The PDK used here is IHP SG13G2 with a modified .lib file: the timing, capacitance and power values were changed, while the .lef, .gds and wire RC files are unchanged. All results below are for the modified .lib, and differ from what the original PDK gives.

### src/rtl/niski_display_pkg.sv
// Shared display definitions: segment vector type and hex-to-segment table.
// Segment bit order is {g,f,e,d,c,b,a}, active-high.
package niski_display_pkg;

    typedef logic [6:0] seg_t;

    // Standard hex font; b and d are lowercase so they differ from 8 and 0.
    localparam seg_t HEX_SEG [16] = '{
        7'h3F, 7'h06, 7'h5B, 7'h4F,
        7'h66, 7'h6D, 7'h7D, 7'h07,
        7'h7F, 7'h6F, 7'h77, 7'h7C,
        7'h39, 7'h5E, 7'h79, 7'h71
    };

endpackage

### src/rtl/sevseg_decoder.sv
// Combinational hex nibble to 7-segment decoder (active-high {g..a}).
// Ports: nibble in [3:0], seg out [6:0].
module sevseg_decoder
    import niski_display_pkg::*;
(
    input  logic [3:0] nibble,
    output logic [6:0] seg
);

    assign seg = HEX_SEG[nibble];

endmodule

### src/rtl/sevseg_mux.sv
// Multiplexed 7-segment display driver with brightness, dead time, LZS.
// Ports: clk, rst_n, enable, load, value, dp, blank, lzs, brightness in;
// segments, dp_out, select, frame_done out.
module sevseg_mux
    import niski_display_pkg::*;
#(
    parameter int DIGITS         = 4,
    parameter int REFRESH_DIV    = 50000,
    parameter int DEAD_CYCLES    = 1,
    parameter int BRIGHT_BITS    = 3,
    parameter bit SEG_ACTIVE_LOW = 1'b1,
    parameter bit SEL_ACTIVE_LOW = 1'b1
) (
    input  logic                   clk,
    input  logic                   rst_n,
    input  logic                   enable,
    input  logic                   load,
    input  logic [4*DIGITS-1:0]    value,
    input  logic [DIGITS-1:0]      dp,
    input  logic [DIGITS-1:0]      blank,
    input  logic                   lzs,
    input  logic [BRIGHT_BITS-1:0] brightness,
    output logic [6:0]             segments,
    output logic                   dp_out,
    output logic [DIGITS-1:0]      select,
    output logic                   frame_done
);

    localparam int CW = (REFRESH_DIV > 1) ? $clog2(REFRESH_DIV) : 1;
    localparam int IW = (DIGITS > 1) ? $clog2(DIGITS) : 1;
    // Product of (brightness+1) and the slot span never overflows this.
    localparam int MW = BRIGHT_BITS + CW + 2;
    localparam logic [CW-1:0] CNT_LAST = CW'(REFRESH_DIV - 1);
    localparam logic [IW-1:0] IDX_LAST = IW'(DIGITS - 1);
    localparam logic [MW-1:0] DEAD_W   = MW'(DEAD_CYCLES);
    localparam logic [MW-1:0] SPAN_W   = MW'(REFRESH_DIV - DEAD_CYCLES);

    logic [CW-1:0]          cnt_q, cnt_d;
    logic [IW-1:0]          idx_q, idx_d;
    logic [4*DIGITS-1:0]    pend_val_q, pend_val_d, act_val_q, act_val_d;
    logic [DIGITS-1:0]      pend_dp_q, pend_dp_d, act_dp_q, act_dp_d;
    logic [DIGITS-1:0]      pend_blank_q, pend_blank_d;
    logic [DIGITS-1:0]      act_blank_q, act_blank_d;
    logic                   pend_lzs_q, pend_lzs_d, act_lzs_q, act_lzs_d;
    logic [BRIGHT_BITS-1:0] pend_br_q, pend_br_d, act_br_q, act_br_d;
    logic [6:0]             seg_q, seg_d;
    logic                   dp_q, dp_d;
    logic [DIGITS-1:0]      sel_q, sel_d;

    logic                   wrap, last, frame_evt, xfer;
    logic [DIGITS-1:0]      zero_above, supp;
    logic [3:0]             cur_nib;
    logic [6:0]             dec_seg;
    logic [MW-1:0]          prod, on_end, cnt_w;
    logic                   slot_on;

    sevseg_decoder u_dec (
        .nibble (cur_nib),
        .seg    (dec_seg)
    );

    always_comb begin
        wrap      = (cnt_q == CNT_LAST);
        last      = (idx_q == IDX_LAST);
        frame_evt = enable & wrap & last;
        // While idle, loads show up at once; while scanning, only at frame end.
        xfer      = frame_evt | ~enable;

        cnt_d = '0;
        idx_d = '0;
        if (enable) begin
            cnt_d = wrap ? '0 : cnt_q + 1'b1;
            idx_d = idx_q;
            if (wrap) begin
                idx_d = last ? '0 : idx_q + 1'b1;
            end
        end

        pend_val_d   = pend_val_q;
        pend_dp_d    = pend_dp_q;
        pend_blank_d = pend_blank_q;
        pend_lzs_d   = pend_lzs_q;
        pend_br_d    = pend_br_q;
        if (load) begin
            pend_val_d   = value;
            pend_dp_d    = dp;
            pend_blank_d = blank;
            pend_lzs_d   = lzs;
            pend_br_d    = brightness;
        end

        act_val_d   = act_val_q;
        act_dp_d    = act_dp_q;
        act_blank_d = act_blank_q;
        act_lzs_d   = act_lzs_q;
        act_br_d    = act_br_q;
        if (xfer) begin
            act_val_d   = load ? value      : pend_val_q;
            act_dp_d    = load ? dp         : pend_dp_q;
            act_blank_d = load ? blank      : pend_blank_q;
            act_lzs_d   = load ? lzs        : pend_lzs_q;
            act_br_d    = load ? brightness : pend_br_q;
        end
    end

    // Prefix scan from the MSB: digit i is zero-led if it and all above are 0.
    always_comb begin
        zero_above = '0;
        zero_above[DIGITS-1] = (act_val_q[4*(DIGITS-1) +: 4] == 4'h0);
        for (int i = DIGITS - 2; i >= 0; i--) begin
            zero_above[i] = zero_above[i+1] & (act_val_q[4*i +: 4] == 4'h0);
        end
        supp = zero_above & {DIGITS{act_lzs_q}};
        supp[0] = 1'b0;
    end

    always_comb begin
        cur_nib = act_val_q[{idx_q, 2'b00} +: 4];
        prod    = (MW'(act_br_q) + MW'(1)) * SPAN_W;
        on_end  = DEAD_W + (prod >> BRIGHT_BITS);
        cnt_w   = MW'(cnt_q);
        slot_on = (cnt_w >= DEAD_W) && (cnt_w < on_end);

        seg_d = dec_seg;
        dp_d  = act_dp_q[idx_q];
        sel_d = '0;
        if (act_blank_q[idx_q]) begin
            seg_d = '0;
            dp_d  = 1'b0;
        end else begin
            if (supp[idx_q]) begin
                seg_d = '0;
            end
            if (enable && slot_on) begin
                sel_d[idx_q] = 1'b1;
            end
        end
    end

    always_ff @(posedge clk) begin
        if (!rst_n) begin
            cnt_q        <= '0;
            idx_q        <= '0;
            pend_val_q   <= '0;
            pend_dp_q    <= '0;
            pend_blank_q <= '0;
            pend_lzs_q   <= 1'b0;
            pend_br_q    <= '0;
            act_val_q    <= '0;
            act_dp_q     <= '0;
            act_blank_q  <= '0;
            act_lzs_q    <= 1'b0;
            act_br_q     <= '0;
            seg_q        <= '0;
            dp_q         <= 1'b0;
            sel_q        <= '0;
        end else begin
            cnt_q        <= cnt_d;
            idx_q        <= idx_d;
            pend_val_q   <= pend_val_d;
            pend_dp_q    <= pend_dp_d;
            pend_blank_q <= pend_blank_d;
            pend_lzs_q   <= pend_lzs_d;
            pend_br_q    <= pend_br_d;
            act_val_q    <= act_val_d;
            act_dp_q     <= act_dp_d;
            act_blank_q  <= act_blank_d;
            act_lzs_q    <= act_lzs_d;
            act_br_q     <= act_br_d;
            seg_q        <= seg_d;
            dp_q         <= dp_d;
            sel_q        <= sel_d;
        end
    end

    // Gated by rst_n so a reset landing on the last cycle gives no pulse.
    assign frame_done = frame_evt & rst_n;
    assign segments   = SEG_ACTIVE_LOW ? ~seg_q : seg_q;
    assign dp_out     = SEG_ACTIVE_LOW ? ~dp_q : dp_q;
    assign select     = SEL_ACTIVE_LOW ? ~sel_q : sel_q;

endmodule

### config.mk
export PLATFORM = ihp-sg13g2
export DESIGN_NAME = sevseg_mux
export DESIGN_NICKNAME = d
export VERILOG_FILES = /design/src/rtl/niski_display_pkg.sv /design/src/rtl/sevseg_decoder.sv /design/src/rtl/sevseg_mux.sv
export SDC_FILE = /design/constraint.sdc
export NUM_CORES = 1
export LEC_CHECK = 0
export BUFFER_PORTS_ARGS = -buffer_cell sg13g2_buf_2
export CORE_ASPECT_RATIO = 0.8
export CORE_MARGIN = 18
export CORE_UTILIZATION = 45
export DETAILED_ROUTE_END_ITERATION = 10
export HOLD_SLACK_MARGIN = 0.03
export LIB_FILES = /design/modified/sg13g2_stdcell_typ_1p20V_25C.lib
export PLACE_DENSITY = 0.68
export REMOVE_ABC_BUFFERS = 1
export SETUP_SLACK_MARGIN = 0.2
export SYNTH_ARGS = -nofsm -noshare
export SYNTH_HDL_FRONTEND = slang
export SYNTH_SLANG_ARGS = --single-unit
export TNS_END_PERCENT = 100
### constraint.sdc
create_clock -name clk -period 1.2 [get_ports clk]
set_input_delay 0.12 -clock clk [delete_from_list [all_inputs] [get_ports clk]]
set_output_delay 0.12 -clock clk [all_outputs]
set_load 0.005 [all_outputs]
### ihp-sg13g2_excerpts/config.mk
# Excerpt of ihp-sg13g2/config.mk
# The design's config.mk overrides what is set with ?=.
export DONT_USE_CELLS += \
sg13g2_lgcp_1 \
sg13g2_sighold \
sg13g2_slgcp_1 \
sg13g2_dfrbp_2
export IO_PLACER_V ?= Metal2
export IO_PLACER_H ?= Metal3
export MIN_ROUTING_LAYER    ?= Metal2
export MAX_ROUTING_LAYER    ?= Metal5
### ihp-sg13g2_excerpts/tech.lef
# Excerpt of ihp-sg13g2/lef/sg13g2_tech.lef
LAYER Metal2
  TYPE ROUTING ;
  DIRECTION VERTICAL ;
  PITCH 0.48 ;
  WIDTH 0.20 ;
END Metal2
LAYER Metal3
  TYPE ROUTING ;
  DIRECTION HORIZONTAL ;
  PITCH 0.42 ;
  WIDTH 0.20 ;
END Metal3
LAYER Metal4
  TYPE ROUTING ;
  DIRECTION VERTICAL ;
  PITCH 0.48 ;
  WIDTH 0.20 ;
END Metal4
LAYER Metal5
  TYPE ROUTING ;
  DIRECTION HORIZONTAL ;
  PITCH 0.42 ;
  WIDTH 0.20 ;
END Metal5
# Excerpt of ihp-sg13g2/lef/sg13g2_stdcell.lef
SITE CoreSite
  CLASS CORE ;
  SIZE 0.48 BY 3.78 ;
END CoreSite
### ihp-sg13g2_excerpts/setRC.tcl
# Excerpt of ihp-sg13g2/setRC.tcl
# kohm/um and pF/um, for estimates until the routed wires are extracted.
set_layer_rc -layer Metal2 -resistance 2.53519E-03 -capacitance 1.69121E-04
set_layer_rc -layer Metal3 -resistance 1.54329E-03 -capacitance 1.82832E-04
set_layer_rc -layer Metal4 -resistance 6.31424E-04 -capacitance 1.66454E-04
set_layer_rc -layer Metal5 -resistance 6.84051E-04 -capacitance 8.57431E-05
set_wire_rc -signal -resistance 2.07259E-03 -capacitance 1.73072E-04
set_wire_rc -clock -resistance 2.48603E-03 -capacitance 1.44812E-04
### ihp-sg13g2_excerpts/modified/cells.lib
/* Modified .lib (not the original IHP SG13G2 values) */
/* An excerpt, not the whole library; the values are the modified ones that the flow read. Cells:
   for some kinds of gate, the type with the most total area after synthesis (run 1). It also covers
   part of the worst setup path after synthesis (run 1). Some of that path's arcs have their delay
   table, with only the index points near the path's slews and loads. Of an arc's conditions, only
   those that set its delay on the path are kept. The other tables are samples, cut to their first
   index points. Other cells, attributes and tables are omitted. */
/* /design/modified/sg13g2_stdcell_typ_1p20V_25C.lib (modified) */
library (sg13g2_stdcell_typ_1p20V_25C) {
  delay_model : table_lookup;
  capacitive_load_unit (1,pf);
  leakage_power_unit : "1pW";
  time_unit : "1ns";
  voltage_unit : "1V";
  nom_voltage : 1.2;
  power_lut_template (POWER_7x7ds1) {
    variable_1 : input_transition_time;
    variable_2 : total_output_net_capacitance;
  }
  lu_table_template (TIMING_DELAY_7x7ds1) {
    variable_1 : input_net_transition;
    variable_2 : total_output_net_capacitance;
  }
  power_lut_template (passive_POWER_7x1ds1) {
    variable_1 : input_transition_time;
  }
  cell (sg13g2_a21oi_1) {
    area : 9.072;
    cell_leakage_power : 99.595;
    pin (Y) {
      direction : "output";
      function : "!((A1*A2)+B1)";
      timing () {
        related_pin : "A1";
        timing_sense : negative_unate;
        timing_type : combinational;
        cell_rise (TIMING_DELAY_7x7ds1) {
          index_1 ("0.0186, 0.0966, 0.174");
          index_2 ("0.001, 0.0234, 0.039");
          values ( \
            "0.0295534, 0.112583, 0.169304", \
            "0.0457681, 0.133032, 0.19002", \
            "0.0546441, 0.150225, 0.207938" \
          );
        }
      }
    }
    pin (A1) {
      direction : "input";
      capacitance : 0.00250155;
    }
    pin (A2) {
      direction : "input";
      capacitance : 0.00253108;
    }
    pin (B1) {
      direction : "input";
      capacitance : 0.00238898;
    }
  }
  cell (sg13g2_and2_1) {
    area : 9.072;
    cell_leakage_power : 147.243;
    pin (X) {
      direction : "output";
      function : "(A*B)";
      timing () {
        related_pin : "A";
        timing_sense : positive_unate;
        timing_type : combinational;
        cell_rise (TIMING_DELAY_7x7ds1) {
          index_1 ("0.0186, 0.0966, 0.174");
          index_2 ("0.001, 0.0234, 0.039");
          values ( \
            "0.0404415, 0.0824, 0.109059", \
            "0.0600772, 0.102629, 0.129242", \
            "0.0729627, 0.116019, 0.142769" \
          );
        }
      }
    }
    pin (A) {
      direction : "input";
      capacitance : 0.00221203;
    }
    pin (B) {
      direction : "input";
      capacitance : 0.00220642;
    }
  }
  cell (sg13g2_buf_16) {
    area : 45.36;
    pin (X) {
      direction : "output";
      function : "A";
      timing () {
        related_pin : "A";
        timing_sense : positive_unate;
        timing_type : combinational;
        cell_rise (TIMING_DELAY_7x7ds1) {
          index_1 ("0.0186, 0.0966, 0.174");
          index_2 ("0.001, 0.3744, 0.624");
          values ( \
            "0.0542905, 0.126044, 0.168783", \
            "0.0908017, 0.163713, 0.206362", \
            "0.114485, 0.189352, 0.231812" \
          );
        }
      }
    }
    pin (A) {
      direction : "input";
      capacitance : 0.0146629;
    }
  }
  cell (sg13g2_buf_4) {
    area : 14.5152;
    cell_leakage_power : 320.486;
    pin (X) {
      direction : "output";
      function : "A";
    }
    pin (A) {
      direction : "input";
      capacitance : 0.00318385;
    }
  }
  cell (sg13g2_dfrbpq_1) {
    area : 48.9888;
    cell_leakage_power : 357.361;
    pin (Q) {
      direction : "output";
      function : "IQ";
      timing () {
        related_pin : "CLK";
        timing_sense : non_unate;
        timing_type : rising_edge;
        cell_rise (TIMING_DELAY_7x7ds1) {
          index_1 ("0.0186, 0.0966, 0.174");
          index_2 ("0.001, 0.0234");
          values ( \
            "0.110982, 0.157305", \
            "0.137657, 0.184388", \
            "0.155882, 0.202527" \
          );
        }
      }
    }
    pin (CLK) {
      direction : "input";
      capacitance : 0.00293586;
      internal_power () {
        rise_power (passive_POWER_7x1ds1) {
          index_1 ("0.0186, 0.0966");
          values ( \
            "0.0119305, 0.0115133" \
          );
        }
      }
    }
    pin (D) {
      direction : "input";
      capacitance : 0.0015048;
    }
    pin (RESET_B) {
      direction : "input";
      capacitance : 0.00539186;
    }
    ff (IQ,IQN) {
      clear : "RESET_B'";
      clocked_on : "CLK";
      next_state : "D";
    }
  }
  cell (sg13g2_inv_1) {
    area : 5.4432;
    cell_leakage_power : 42.2121;
    pin (Y) {
      direction : "output";
      function : "!(A)";
      timing () {
        related_pin : "A";
        timing_sense : negative_unate;
        timing_type : combinational;
        cell_rise (TIMING_DELAY_7x7ds1) {
          index_1 ("0.0186, 0.0966, 0.174");
          index_2 ("0.001, 0.0234");
          values ( \
            "0.0150122, 0.0619747", \
            "0.0290784, 0.0929867", \
            "0.0361053, 0.117552" \
          );
        }
      }
    }
    pin (A) {
      direction : "input";
      capacitance : 0.0028101;
    }
  }
  cell (sg13g2_mux2_1) {
    area : 18.144;
    cell_leakage_power : 234.022;
    pin (X) {
      direction : "output";
      function : "(!S*A0)+(S*A1)";
      timing () {
        related_pin : "A0";
        timing_sense : positive_unate;
        timing_type : combinational;
        cell_rise (TIMING_DELAY_7x7ds1) {
          index_1 ("0.0186, 0.0966, 0.174");
          index_2 ("0.001, 0.0234, 0.039");
          values ( \
            "0.0575442, 0.108982, 0.141314", \
            "0.0834113, 0.135091, 0.167494", \
            "0.101014, 0.153344, 0.185851" \
          );
        }
      }
      internal_power () {
        related_pin : "S";
        rise_power (POWER_7x7ds1) {
          index_1 ("0.0186, 0.0966, 0.174");
          index_2 ("0.001, 0.0234, 0.039");
          values ( \
            "0.0118906, 0.0123892, 0.0124252", \
            "0.0117709, 0.0122442, 0.0123207", \
            "0.01173, 0.0121106, 0.0121913" \
          );
        }
      }
    }
    pin (A0) {
      direction : "input";
      capacitance : 0.00222444;
    }
    pin (A1) {
      direction : "input";
      capacitance : 0.00230769;
    }
    pin (S) {
      direction : "input";
      capacitance : 0.00404025;
    }
  }
  cell (sg13g2_nand3_1) {
    area : 9.072;
    cell_leakage_power : 80.21;
    pin (Y) {
      direction : "output";
      function : "!(A*B*C)";
    }
    pin (A) {
      direction : "input";
      capacitance : 0.00221742;
    }
    pin (B) {
      direction : "input";
      capacitance : 0.00231731;
    }
    pin (C) {
      direction : "input";
      capacitance : 0.00229396;
    }
  }
  cell (sg13g2_nand4_1) {
    area : 10.8864;
    pin (Y) {
      direction : "output";
      function : "!(A*B*C*D)";
      timing () {
        related_pin : "D";
        timing_sense : negative_unate;
        timing_type : combinational;
        cell_fall (TIMING_DELAY_7x7ds1) {
          index_1 ("0.0186, 0.0966");
          index_2 ("0.001, 0.0234");
          values ( \
            "0.0713424, 0.224365", \
            "0.0935628, 0.249387" \
          );
        }
      }
    }
    pin (A) {
      direction : "input";
      capacitance : 0.00221069;
    }
    pin (B) {
      direction : "input";
      capacitance : 0.00231796;
    }
    pin (C) {
      direction : "input";
      capacitance : 0.00233238;
    }
    pin (D) {
      direction : "input";
      capacitance : 0.00230949;
    }
  }
  cell (sg13g2_nor2_1) {
    area : 7.2576;
    cell_leakage_power : 66.3388;
    pin (Y) {
      direction : "output";
      function : "!(A+B)";
    }
    pin (A) {
      direction : "input";
      capacitance : 0.00325353;
    }
    pin (B) {
      direction : "input";
      capacitance : 0.00312339;
    }
  }
  cell (sg13g2_nor2_2) {
    area : 10.8864;
    pin (Y) {
      direction : "output";
      function : "!(A+B)";
      timing () {
        related_pin : "B";
        timing_sense : negative_unate;
        timing_type : combinational;
        cell_rise (TIMING_DELAY_7x7ds1) {
          index_1 ("0.0186, 0.0966, 0.174");
          index_2 ("0.001, 0.0234");
          values ( \
            "0.0319927, 0.102297", \
            "0.0531324, 0.137239", \
            "0.0640104, 0.166461" \
          );
        }
      }
    }
    pin (A) {
      direction : "input";
      capacitance : 0.00620955;
    }
    pin (B) {
      direction : "input";
      capacitance : 0.00599662;
    }
  }
  cell (sg13g2_o21ai_1) {
    area : 9.072;
    cell_leakage_power : 98.7792;
    pin (Y) {
      direction : "output";
      function : "!((A1+A2)*B1)";
      timing () {
        related_pin : "A1";
        timing_sense : negative_unate;
        timing_type : combinational;
        cell_rise (TIMING_DELAY_7x7ds1) {
          index_1 ("0.0186, 0.0966");
          index_2 ("0.001, 0.0234, 0.039");
          values ( \
            "0.0401049, 0.134176, 0.19859", \
            "0.057209, 0.153619, 0.218203" \
          );
        }
      }
      internal_power () {
        related_pin : "B1";
        rise_power (POWER_7x7ds1) {
          index_1 ("0.0186, 0.0966, 0.174");
          index_2 ("0.001, 0.0234, 0.039");
          values ( \
            "0.0022785, 0.00296946, 0.0029592", \
            "0.00207216, 0.00265191, 0.00270434", \
            "0.00227165, 0.00245729, 0.00264074" \
          );
        }
      }
    }
    pin (A1) {
      direction : "input";
      capacitance : 0.00343898;
    }
    pin (A2) {
      direction : "input";
      capacitance : 0.00340741;
    }
    pin (B1) {
      direction : "input";
      capacitance : 0.00327382;
    }
  }
  cell (sg13g2_or2_1) {
    area : 9.072;
    cell_leakage_power : 91.916;
    pin (X) {
      direction : "output";
      function : "(A+B)";
      timing () {
        related_pin : "A";
        timing_sense : positive_unate;
        timing_type : combinational;
        cell_rise (TIMING_DELAY_7x7ds1) {
          index_1 ("0.0186, 0.0966");
          index_2 ("0.001, 0.0234");
          values ( \
            "0.03382, 0.0734046", \
            "0.0561182, 0.0960168" \
          );
        }
      }
    }
    pin (A) {
      direction : "input";
      capacitance : 0.0021725;
    }
    pin (B) {
      direction : "input";
      capacitance : 0.00202147;
    }
  }
  cell (sg13g2_tiehi) {
    area : 7.2576;
    cell_leakage_power : 50.5175;
    pin (L_HI) {
      direction : "output";
      function : "1";
    }
  }
  cell (sg13g2_xnor2_1) {
    area : 14.5152;
    cell_leakage_power : 159.709;
    pin (Y) {
      direction : "output";
      function : "!(A^B)";
    }
    pin (A) {
      direction : "input";
      capacitance : 0.00556557;
    }
    pin (B) {
      direction : "input";
      capacitance : 0.00503743;
    }
  }
  cell (sg13g2_xor2_1) {
    area : 14.5152;
    pin (X) {
      direction : "output";
      function : "(A^B)";
      timing () {
        related_pin : "B";
        timing_sense : positive_unate;
        timing_type : combinational;
        when : "!A";
        cell_fall (TIMING_DELAY_7x7ds1) {
          index_1 ("0.0186, 0.0966, 0.174");
          index_2 ("0.001, 0.0234");
          values ( \
            "0.0461498, 0.0808693", \
            "0.0639415, 0.0994844", \
            "0.0760568, 0.112494" \
          );
        }
      }
    }
    pin (A) {
      direction : "input";
      capacitance : 0.00568782;
    }
    pin (B) {
      direction : "input";
      capacitance : 0.00508425;
    }
  }
}
The following results are with the modified .lib, not the original.
# Use of the excerpt's cells after synthesis (run 1)
# synth_cell_usage
cell	n	total_area_um2
dfrbpq_1	86	4213.0
mux2_1	29	526.2
o21ai_1	47	426.4
nand3_1	42	381.0
inv_1	55	299.4
nor2_1	31	225.0
a21oi_1	19	172.4
xnor2_1	11	159.7
buf_4	10	145.2
buf_16	3	136.1
xor2_1	9	130.6
or2_1	5	45.4
nand4_1	4	43.5
and2_1	3	27.2
nor2_2	2	21.8
tiehi	1	7.3
other types (16)	144	1475.0
total	501	8435.1

# Cell delays on the worst setup path before layout (run 1)
# Ideal clock, no wire load.
# synth_path_start
kind	reg-to-reg
launch_clock_arrival_ns	0.0000
# synth_path_arcs
cell	arc	edge_in_out	input_slew_ns	load_cap_pF	arc_delay_ns
dfrbpq_1	CLK to Q	rise to rise	0.0000	0.0149	0.1333
buf_16	A to X	rise to rise	0.0501	0.0238	0.0734
nand4_1	D to Y	rise to fall	0.0208	0.0030	0.0860
buf_4	A to X	fall to fall	0.0624	0.0203	0.0940
nor3_2	C to Y	fall to rise	0.0308	0.0098	0.0928
nand3_1	C to Y	rise to fall	0.1015	0.0145	0.1457
nor3_2	A to Y	fall to rise	0.1238	0.0098	0.1447
nand3_1	C to Y	rise to fall	0.1059	0.0050	0.0949
xor2_1	B to X	fall to fall	0.0612	0.0058	0.0635
nor2_2	B to Y	fall to rise	0.0349	0.0015	0.0380
# synth_capture
arrival_ns	0.9663
t_required_ns	1.1159
setup_slack_ns	0.1496

The following results are with the modified .lib, not the original.
==> impl_metrics.csv, run 1 <==
group,metric,value,unit
outcome,status,"finished with violations",
die,dieArea,30000,sq um
critical_path,path_class,"register to register",
clock_tree,htree_levels,4,
cells_and_area,insertedDiodeCount,0,
synthesis,synth_seq_cells,86,
place,portBuffers,44,
cells_and_area,drive_above_1_share,21.0,%
place,place_hpwl,11000,microns
grt,grt_pass1_wl,24100,microns
power_and_ir_drop,vdd_drop_max,0.00605,V
cells_and_area,area_growth,27.6,%
critical_path,crit_arrival,1410,ps
sta,setup_ws,-25.3,ps
sta,whs,60.3,ps
drt,antenna_left,0,
sta,finalClockSkew,5.20,ps
cells_and_area,fin_cells,695,
drt,wire_per_inst,21.6,microns
sta,period_share,102,%
synthesis,yosysTopAreaCell,"dfrbpq_1",
clock_tree,clk_latency,270,ps
grt,grt_antenna_before_repair,0,
critical_path,ff2ff_setup_slack,-30,ps
critical_path,required,1380,ps
worst_hold_path,holdPathEnd,"pend_val_q[10]",
grt,gr-usage-metal4,0.104,%
sta,rsz0062_at_grt,"yes",
grt,grtUsagemetal3,11.3,%
sta,worstMarginPinSlew,198,ps
cells_and_area,utilization,58.3,%
sta,fmax,816,MHz
die,core.rowCount,32,
place,routabilityCongestion,0.476,
drt,drtIter0Drc,245,
clock_tree,numCtsBuffers,17,
synthesis,yosys_most_used_dff,"dfrbpq_1",
drt,vias,3756,
critical_path,reg2regPathDepth,12,
sta,slew_violations,0,
clock_tree,cts_root_buf,"buf_8",
grt,grt_max_degree,17,
synthesis,synthTopCellsByArea,"dfrbpq_1, mux2_1, o21ai_1, nand3_1, nand2_1",
outcome,violations,"fanout limit, setup timing",
drt,via_per_inst,5.40,
place,dp_cells,642,
grt,busiest_layer,"Metal2",
clock_tree,clkTransAtPathRegs,30,ps
critical_path,cp_cell_sequence,"nor4_2 -> nand2_2 -> nor4_2 -> nand3_1 -> buf_1 -> buf_1 -> buf_1 -> and2_2 -> buf_8 -> buf_2 -> nand3_1 -> o21ai_1",
worst_hold_path,hold_path_class,"input port to register",
drt,finalWirelength,15000,microns
drt,dr.pass1.iters,4,
critical_path,r2r-end,"act_val_q[3]",
critical_path,cp_slowest_cell,"nor4_2",
die,core,18500,sq um
clock_tree,cts_sinks,86,
critical_path,cp-start-kind,"register",
cells_and_area,mostFrequentLayoutCell,"tiehi",
power_and_ir_drop,p_per_area,740,nW/um^2
synthesis,synthCells,501,
drt,drc,0,
die,die_w,189,microns
cells_and_area,layout_common_cells,"tiehi, dfrbpq_1, buf_2, inv_1, buf_1",
die,die_h,158,microns
sta,period_minus_slack,1230,ps
die,n_tap_cell,0,
critical_path,slowest_delay,150,ps
flow_run,max_cap_viol_count,0,
critical_path,cp_max_fo,8,
place,dp_worst_setup_slack,55.5,ps
synthesis,netlist.area_leader.share,49.9,%
sta,drv_fanout,1,
grt,grt_pass1_vias,3905,
die,pin_count,45,
sta,finalSetupViolCount,20,
critical_path,cpMostUsedCell,"buf_1",
synthesis,seq_area_frac_synth,49.9,%
worst_hold_path,min_from,"rst_n",
clock_tree,clockBufferDepth,2,
synthesis,synth_area,8440,sq um
power_and_ir_drop,p_total,0.00796,W
clock_tree,cts_tree,"built",
sta,hold_violations,0,
power_and_ir_drop,p_leak,477,nW
cells_and_area,fillCellCount,968,
clock_tree,cts-hold-fix-buffers,0,
worst_hold_path,hold_path_depth,3,
die,start_util,45.7,%
grt,globalRouteOverflowTotal,0,
critical_path,r2r-start,"cnt_q[12]",
cells_and_area,fin_nets,719,
synthesis,synth.distinct_cells,32,
critical_path,cp-end-kind,"register",
synthesis,ys_warn_count,1,
grt,grtUsagemetal2,16.6,%
grt,grt.total_usage,6.85,%
synthesis,avgSynthCellArea,16.8,sq um
sta,maxSlewHeadroom,92.1,%
[sequential cells by signal, indices dropped and copies added, names as in the netlist, 2 cells and up]
signal,flops
act_blank_q,4
act_br_q,3
act_dp_q,4
act_val_q,16
cnt_q,16
idx_q,2
pend_blank_q,4
pend_br_q,3
pend_dp_q,4
pend_val_q,16
seg_q,7
sel_q,4
[power by group]
part           internal (W)  switching, W  total, W
combinational      0.000251      0.000231  0.000482
sequential          0.00436     0.0000357   0.00440
clock               0.00217      0.000912   0.00308
[area by class of cell]
type,count,area (sq um),area share (%)
inverters,56,308,2.87
flip-flops and latches,86,4230,39.3
multi-input cells,310,3430,31.8
tie cells,86,624,5.80
clock buffers,27,894,8.31
repair buffers,130,1280,11.9
[metrics by stage]
step	cell area (sq um)	setup TNS, ps
finish	10800	-156
CTS	10500	0
floorplan	8460	0
global route	10800	-2590
detailed placement	9300	0
global placement	9300	0
[routing by layer]
layer	share of wire [%]	wire length [microns]	vias to the layer above
Metal5	0	0	-
Metal4	3.1	459	0
Metal3	45	6720	79
Metal2	52	7830	1647
Metal1	-	-	2030
[logic make-up (layout without fill, tap and decap cells)]
group                  Yosys count  count (layout)  share of synthesized area [%]
AND/OR/NAND/NOR                176             176                           17.7
buffers and inverters          104             213                           10.7
flip-flops                      86              86                           49.9
AO/OA/AOI/OAI                   79              79                           9.16
multiplexers                    35              35                           8.95
XOR/XNOR                        20              20                           3.44
other                            1              86                         0.0860
[synth_stat cells, drive strengths merged (9+ instances only)]
| master | count |
|---|---|
| nor3 | 16 |
| mux2 | 29 |
| nand2 | 50 |
| xor2 | 9 |
| nand3 | 42 |
| o21ai | 47 |
| xnor2 | 11 |
| nor2 | 33 |
| inv | 56 |
| a21oi | 19 |
| dfrbpq | 86 |
| buf | 48 |
[repair_timing]
action,CTS,global route
resized for setup,30,52
cloned,0,0
pin swaps,12,19
endpoints found under the hold margin,0,0
endpoints found under the setup margin,37,52
setup buffers,16,10
[worst max path at each step]
| stage | depth (start not counted) | end | from | slack (ps) |
|---|---|---|---|---|
| after floorplan | 6 | act_blank_q[0] | cnt_q[3] | 70 |
| after detailed placement | 9 | act_val_q[3] | cnt_q[11] | 60 |
| after global routing | 12 | act_val_q[1] | cnt_q[12] | -100 |
| final | 12 | act_val_q[3] | cnt_q[12] | -30 |
| after CTS | 6 | frame_done | cnt_q[12] | 40 |
| after global placement | 9 | act_br_q[0] | cnt_q[11] | 60 |
[worst max-delay path: cells and delay by family (launching register included)]
kind            cells  cell delay [ps]
compound gates      1               30
buf+inv             5              380
flops               1              130
simple gates        6              600
No activity file was read; power rests on OpenSTA's default activity.
==> inputs of run 2 (changes only) <==
==> constraint.sdc (replaced) <==
create_clock -name clk -period 1.2 [get_ports clk]
set_input_delay 0.06 -clock clk [delete_from_list [all_inputs] [get_ports clk]]
set_output_delay 0.06 -clock clk [all_outputs]
set_load 0.005 [all_outputs]
The following results are with the modified .lib, not the original.
==> run 2 against run 1 <==
- the flow finishes with violations (fanout limit)
- clock power hardly changed
- highest routed layer is now Metal5
- via count grew 3.0%
- setup slack improved by 90 ps
- sequential cell count is the same
- non-clock buffer count increased by 20
- final area up 3.0%
- count of clock-buffer cells in the layout unchanged
- fmax up 7.9%
- routed wire length is 3.1% higher
- combinational power grew 9.8%
- sequential share of layout area is 1.1 points lower
- clock skew decreased by 2.2 ps
==> impl_metrics.csv, run 2 (same netlist as run 1, synthesis figures left out) <==
group,metric,value,unit
cells_and_area,utilization,60.0,%
cells_and_area,insertedDiodeCount,0,
place,place_hpwl,11200,microns
sta,period_share,94.6,%
grt,grt_pass1_vias,4067,
drt,drtIter0Drc,280,
power_and_ir_drop,p_per_area,723,nW/um^2
grt,grt_antenna_before_repair,0,
drt,via_per_inst,5.41,
sta,period_minus_slack,1140,ps
outcome,status,"finished with violations",
clock_tree,clockBufferDepth,2,
grt,grt.total_usage,7.01,%
sta,finalClockSkew,3.02,ps
place,routabilityCongestion,0.476,
cells_and_area,area_growth,31.4,%
grt,grt_pass1_wl,24800,microns
cells_and_area,multi_input_area,3390,sq um
clock_tree,cts_root_buf,"buf_8",
sta,rsz0062_at_grt,"yes",
drt,antenna_left,0,
cells_and_area,drive_above_1_share,17.3,%
critical_path,required,1380,ps
drt,dr.pass1.iters,4,
sta,whs,58.1,ps
clock_tree,cts_tree,"built",
sta,slew_violations,0,
die,dieArea,30000,sq um
cells_and_area,largestRegisters,"act_val_q: 16 flops, cnt_q: 16 flops, pend_val_q: 16 flops",
power_and_ir_drop,p_leak,466,nW
drt,finalWirelength,15500,microns
outcome,violations,"fanout limit",
critical_path,cp_max_fo,7,
sta,worstMarginPinSlew,213,ps
critical_path,cp-start-kind,"register",
die,die_h,158,microns
drt,drc,0,
power_and_ir_drop,vdd_drop_max,0.00561,V
cells_and_area,mostFrequentLayoutCell,"tiehi",
sta,hold_violations,0,
die,n_tap_cell,0,
cells_and_area,fin_nets,739,
drt,wire_per_inst,21.7,microns
place,dp_cells,642,
grt,grt_max_degree,17,
clock_tree,clk_latency,270,ps
sta,maxSlewHeadroom,91.5,%
place,portBuffers,44,
clock_tree,cts_sinks,86,
die,start_util,45.7,%
critical_path,path_class,"register to register",
worst_hold_path,hold_path_class,"input port to register",
critical_path,cp-end-kind,"register",
cells_and_area,fillCellCount,950,
cells_and_area,fin_cells,715,
clock_tree,htree_levels,4,
sta,finalSetupViolCount,0,
clock_tree,numCtsBuffers,17,
die,core,18500,sq um
die,pin_count,45,
die,die_w,189,microns
grt,globalRouteOverflowTotal,0,
die,core.rowCount,32,
drt,vias,3867,
sta,drv_fanout,1,
clock_tree,clkTransAtPathRegs,30,ps
cells_and_area,layout_common_cells,"tiehi, dfrbpq_1, buf_2, buf_1, inv_1",
sta,finalSetupTns,0,ps
flow_run,max_cap_viol_count,0,
cells_and_area,seq_area,4230,sq um
sta,fmax,881,MHz
critical_path,crit_arrival,1320,ps
## run 2: worst paths after layout
path                            startpoint             to  slack, ps  cells past startpoint
worst max-delay path              cnt_q[4]  act_val_q[13]         60                     11
worst min-delay path                enable       idx_q[1]         60                      3
worst min register to register   act_lzs_q      act_lzs_q        200                      2
worst max register to register    cnt_q[4]  act_val_q[13]         60                     11
## run 2: worst max-delay path: stages, from the launching register on
cell and delay, ps:
dfrbpq_2 150, nor4_2 140, nand2_2 80, nor4_2 100, nand3_1 110, buf_1 90, buf_1 60, and2_2 80
buf_1 70, buf_4 80, nand3_1 50, o21ai_1 40
## run 2: final cells by class
cell class                 count  area share (%)
clock buffer                  27            8.07
inverter                      56            2.78
multi-input combinational    310            30.6
sequential                    86            38.2
tie                           86            5.63
timing repair buffer         150            14.7
## run 2: what timing repair did
item | 4_1_cts | 5_1_grt
hold buffers | 29 | 0
setup buffers | 10 | 7
resized for setup | 24 | 35
hold endpoints to repair | 54 | 0
pin swaps | 11 | 13
setup endpoints to repair | 37 | 56
## run 2: power by group
part,total [W],switching [W],internal [W]
Clock,0.00309,0.000917,0.00217
Sequential,0.00440,0.0000376,0.00436
Combinational,0.000529,0.000239,0.000289
Total,0.00801,0.00119,0.00682
## run 2: stage by stage
| stage | total power, W | setup WS, ps | area (sq um) |
|---|---|---|---|
| final | 0.00801 | 64.4 | 11100 |
| after global routing | 0.00825 | 3.46 | 11100 |
| after CTS | 0.00801 | 104 | 10800 |
| after detailed placement | 0.00485 | 50.6 | 9300 |
| after global placement | 0.00484 | 56.1 | 9300 |
| after floorplan | 0.00469 | 68.3 | 8460 |
## run 2: routing by layer
layer	track usage, %	routed length [microns]	up-vias
Metal2	17.6	8360	1734
Metal3	11.1	6710	72
Metal5	0	2	-
Metal4	0.0889	418	2
Metal1	-	-	2059
==> inputs of run 3 (changes only) <==
--- a/config.mk
+++ b/config.mk
@@ -5,14 +5,14 @@
 export SDC_FILE = /design/constraint.sdc
 export NUM_CORES = 1
 export LEC_CHECK = 0
-export BUFFER_PORTS_ARGS = -buffer_cell sg13g2_buf_2
 export CORE_ASPECT_RATIO = 0.8
 export CORE_MARGIN = 18
 export CORE_UTILIZATION = 45
 export DETAILED_ROUTE_END_ITERATION = 10
+export DONT_BUFFER_PORTS = 1
 export HOLD_SLACK_MARGIN = 0.03
 export LIB_FILES = /design/modified/sg13g2_stdcell_typ_1p20V_25C.lib
-export PLACE_DENSITY = 0.68
+export PLACE_DENSITY = 0.65
 export REMOVE_ABC_BUFFERS = 1
 export SETUP_SLACK_MARGIN = 0.2
 export SYNTH_ARGS = -nofsm -noshare
The following results are with the modified .lib, not the original.
==> run 3 against run 2 <==
- via count decreased by 5.1%
- combinational power is 6.4% lower
- register-to-register slack improved by 80 ps
- the run still ends with fanout limit unresolved
- routed wire length down 3.2%
- clock power is essentially flat
- first-iteration DRC count fell by 23%
- hold slack better by 16 ps
- die area is the same
- sequential cell count unchanged
==> impl_metrics.csv, run 3 (same netlist as run 1, synthesis figures left out) <==
group,metric,value,unit
outcome,status,"finished with violations",
outcome,violations,"fanout limit",
sta,rsz0062_at_grt,"yes",
power_and_ir_drop,p_per_area,730,nW/um^2
cells_and_area,layout_common_cells,"tiehi, dfrbpq_1, inv_1, buf_1",
clock_tree,cts_sinks,86,
critical_path,reg2regPathDepth,10,
drt,wl_metal3,6780,microns
drt,wire_per_inst,22.4,microns
power_and_ir_drop,comb_power_share,6.2,%
worst_hold_path,hold_path_depth,6,
flow_run,max_cap_viol_count,0,
critical_path,r2r-end,"act_val_q[15]",
die,pin_count,45,
drt,dr.pass1.iters,4,
critical_path,crit_arrival,1010,ps
place,place_hpwl,10300,microns
place,routabilityCongestion,0.485,
die,start_util,45.7,%
critical_path,ff2ff_setup_slack,140,ps
worst_hold_path,holdPathEnd,"sel_q[3]",
power_and_ir_drop,vdd_drop_max,0.0109,V
sta,fmax,936,MHz
worst_hold_path,min_from,"rst_n",
cells_and_area,area_growth,29.2,%
cells_and_area,insertedDiodeCount,0,
sta,hold_violations,0,
drt,wl_metal2,7700,microns
critical_path,cp_max_fo,2,
grt,grt_antenna_before_repair,0,
cells_and_area,mostFrequentLayoutCell,"tiehi",
grt,grt_pass1_wl,23800,microns
die,core,18500,sq um
grt,grt_max_degree,31,
die,die_w,189,microns
drt,finalWirelength,15000,microns
sta,period_minus_slack,1070,ps
drt,via_per_inst,5.48,
grt,globalRouteOverflowTotal,0,
cells_and_area,seq_area,4230,sq um
clock_tree,clockBufferDepth,2,
sta,finalSetupViolCount,0,
drt,drtIter0Drc,217,
grt,grt_pass1_vias,3691,
sta,finalClockSkew,2.80,ps
critical_path,cp-end-kind,"primary output",
power_and_ir_drop,p_sw_share,14.4,%
sta,maxSlewHeadroom,91.6,%
die,core.rowCount,32,
clock_tree,clkTransAtPathRegs,30,ps
drt,drc,0,
power_and_ir_drop,p_total,0.00796,W
cells_and_area,largestRegisters,"act_val_q: 16 flops, cnt_q: 16 flops, pend_val_q: 16 flops",
cells_and_area,utilization,59.0,%
power_and_ir_drop,seq_power_share,55.2,%
cells_and_area,fin_nets,694,
cells_and_area,fillCellCount,945,
grt,grt.total_usage,6.86,%
clock_tree,clk_latency,260,ps
sta,drv_fanout,1,
drt,wl_metal4,501,microns
cells_and_area,multi_input_area,3390,sq um
critical_path,required,1140,ps
power_and_ir_drop,p_leak,477,nW
power_and_ir_drop,p_sw,0.00114,W
die,die_h,158,microns
critical_path,cp-start-kind,"register",
worst_hold_path,hold_path_class,"input port to register",
sta,worstMarginPinSlew,211,ps
sta,slew_violations,0,
clock_tree,htree_levels,4,
drt,vias,3671,
place,portBuffers,0,
sta,finalSetupTns,0,ps
drt,antenna_left,0,
clock_tree,cts_root_buf,"buf_8",
power_and_ir_drop,p_clk_share,38.6,%
die,n_tap_cell,0,
cells_and_area,drive_above_1_share,11.3,%
clock_tree,numCtsBuffers,17,
clock_tree,cts_tree,"built",
power_and_ir_drop,power.internal,0.00682,W
die,dieArea,30000,sq um
sta,period_share,89.0,%
critical_path,path_class,"register to primary output",
critical_path,r2r-start,"cnt_q[11]",
run 3: cell count changes in the layout (fill, tap and decap cells not counted), sizes merged:
cell and change:
buf -48, dlygate4sd3 +3
run 3: metrics by stage:
stage | cell area, sq um | hold WS (ps) | instances | setup slack [ps]
final | 10900 | 74.5 | 670 | 132
after global routing | 10900 | 83.8 | 670 | 41.2
after CTS | 10400 | 42.0 | 654 | 117
after detailed placement | 8870 | 160 | 593 | 61.5
after global placement | 8870 | 161 | 593 | 99.8
after floorplan | 8460 | 130 | 538 | 68.3
run 3: worst max path at each step:
stage	from	to	slack, ps	cells past startpoint
finish	cnt_q[11]	frame_done	130	6
global placement	cnt_q[4]	act_val_q[5]	100	9
floorplan	cnt_q[3]	act_blank_q[0]	70	6
detailed placement	cnt_q[4]	act_val_q[5]	60	9
global route	cnt_q[11]	act_val_q[7]	40	10
CTS	cnt_q[2]	frame_done	120	6
run 3: layer usage:
layer | part of all wire [%] | track usage [%]
Metal2 | 51 | 16.9
Metal3 | 45 | 11.2
Metal4 | 3.3 | 0
Metal5 | 0.093 | 0
run 3: layout make-up:
type,count,area share (%)
repair buffers,105,13.4
multi-input cells,310,31.1
flip-flops and latches,86,38.8
inverters,56,2.81
clock buffers,27,8.21
tie cells,86,5.73
run 3: worst max-delay path, stage by stage, from the launching register on:
cell and delay (ps):
dfrbpq_2 130, nor4_2 150, nand2_2 70, nor4_2 130, nand3_1 110, buf_2 100, nor2_2 60
run 3: timing repair:
item	in CTS	in global routing
pin swaps	6	28
endpoints found under the setup margin	36	47
setup buffers	3	11
hold buffers	31	1
gates resized for setup	14	50
endpoints found under the hold margin	64	4
run 3: power groups by stage:
stage	Combinational (W)	Clock (W)	Sequential [W]
after floorplan	0.000265	0	0.00442
after global placement	0.000338	0	0.00443
after detailed placement	0.000345	0	0.00443
after CTS	0.000419	0.00312	0.00440
after global routing	0.000546	0.00325	0.00440
final	0.000495	0.00307	0.00440
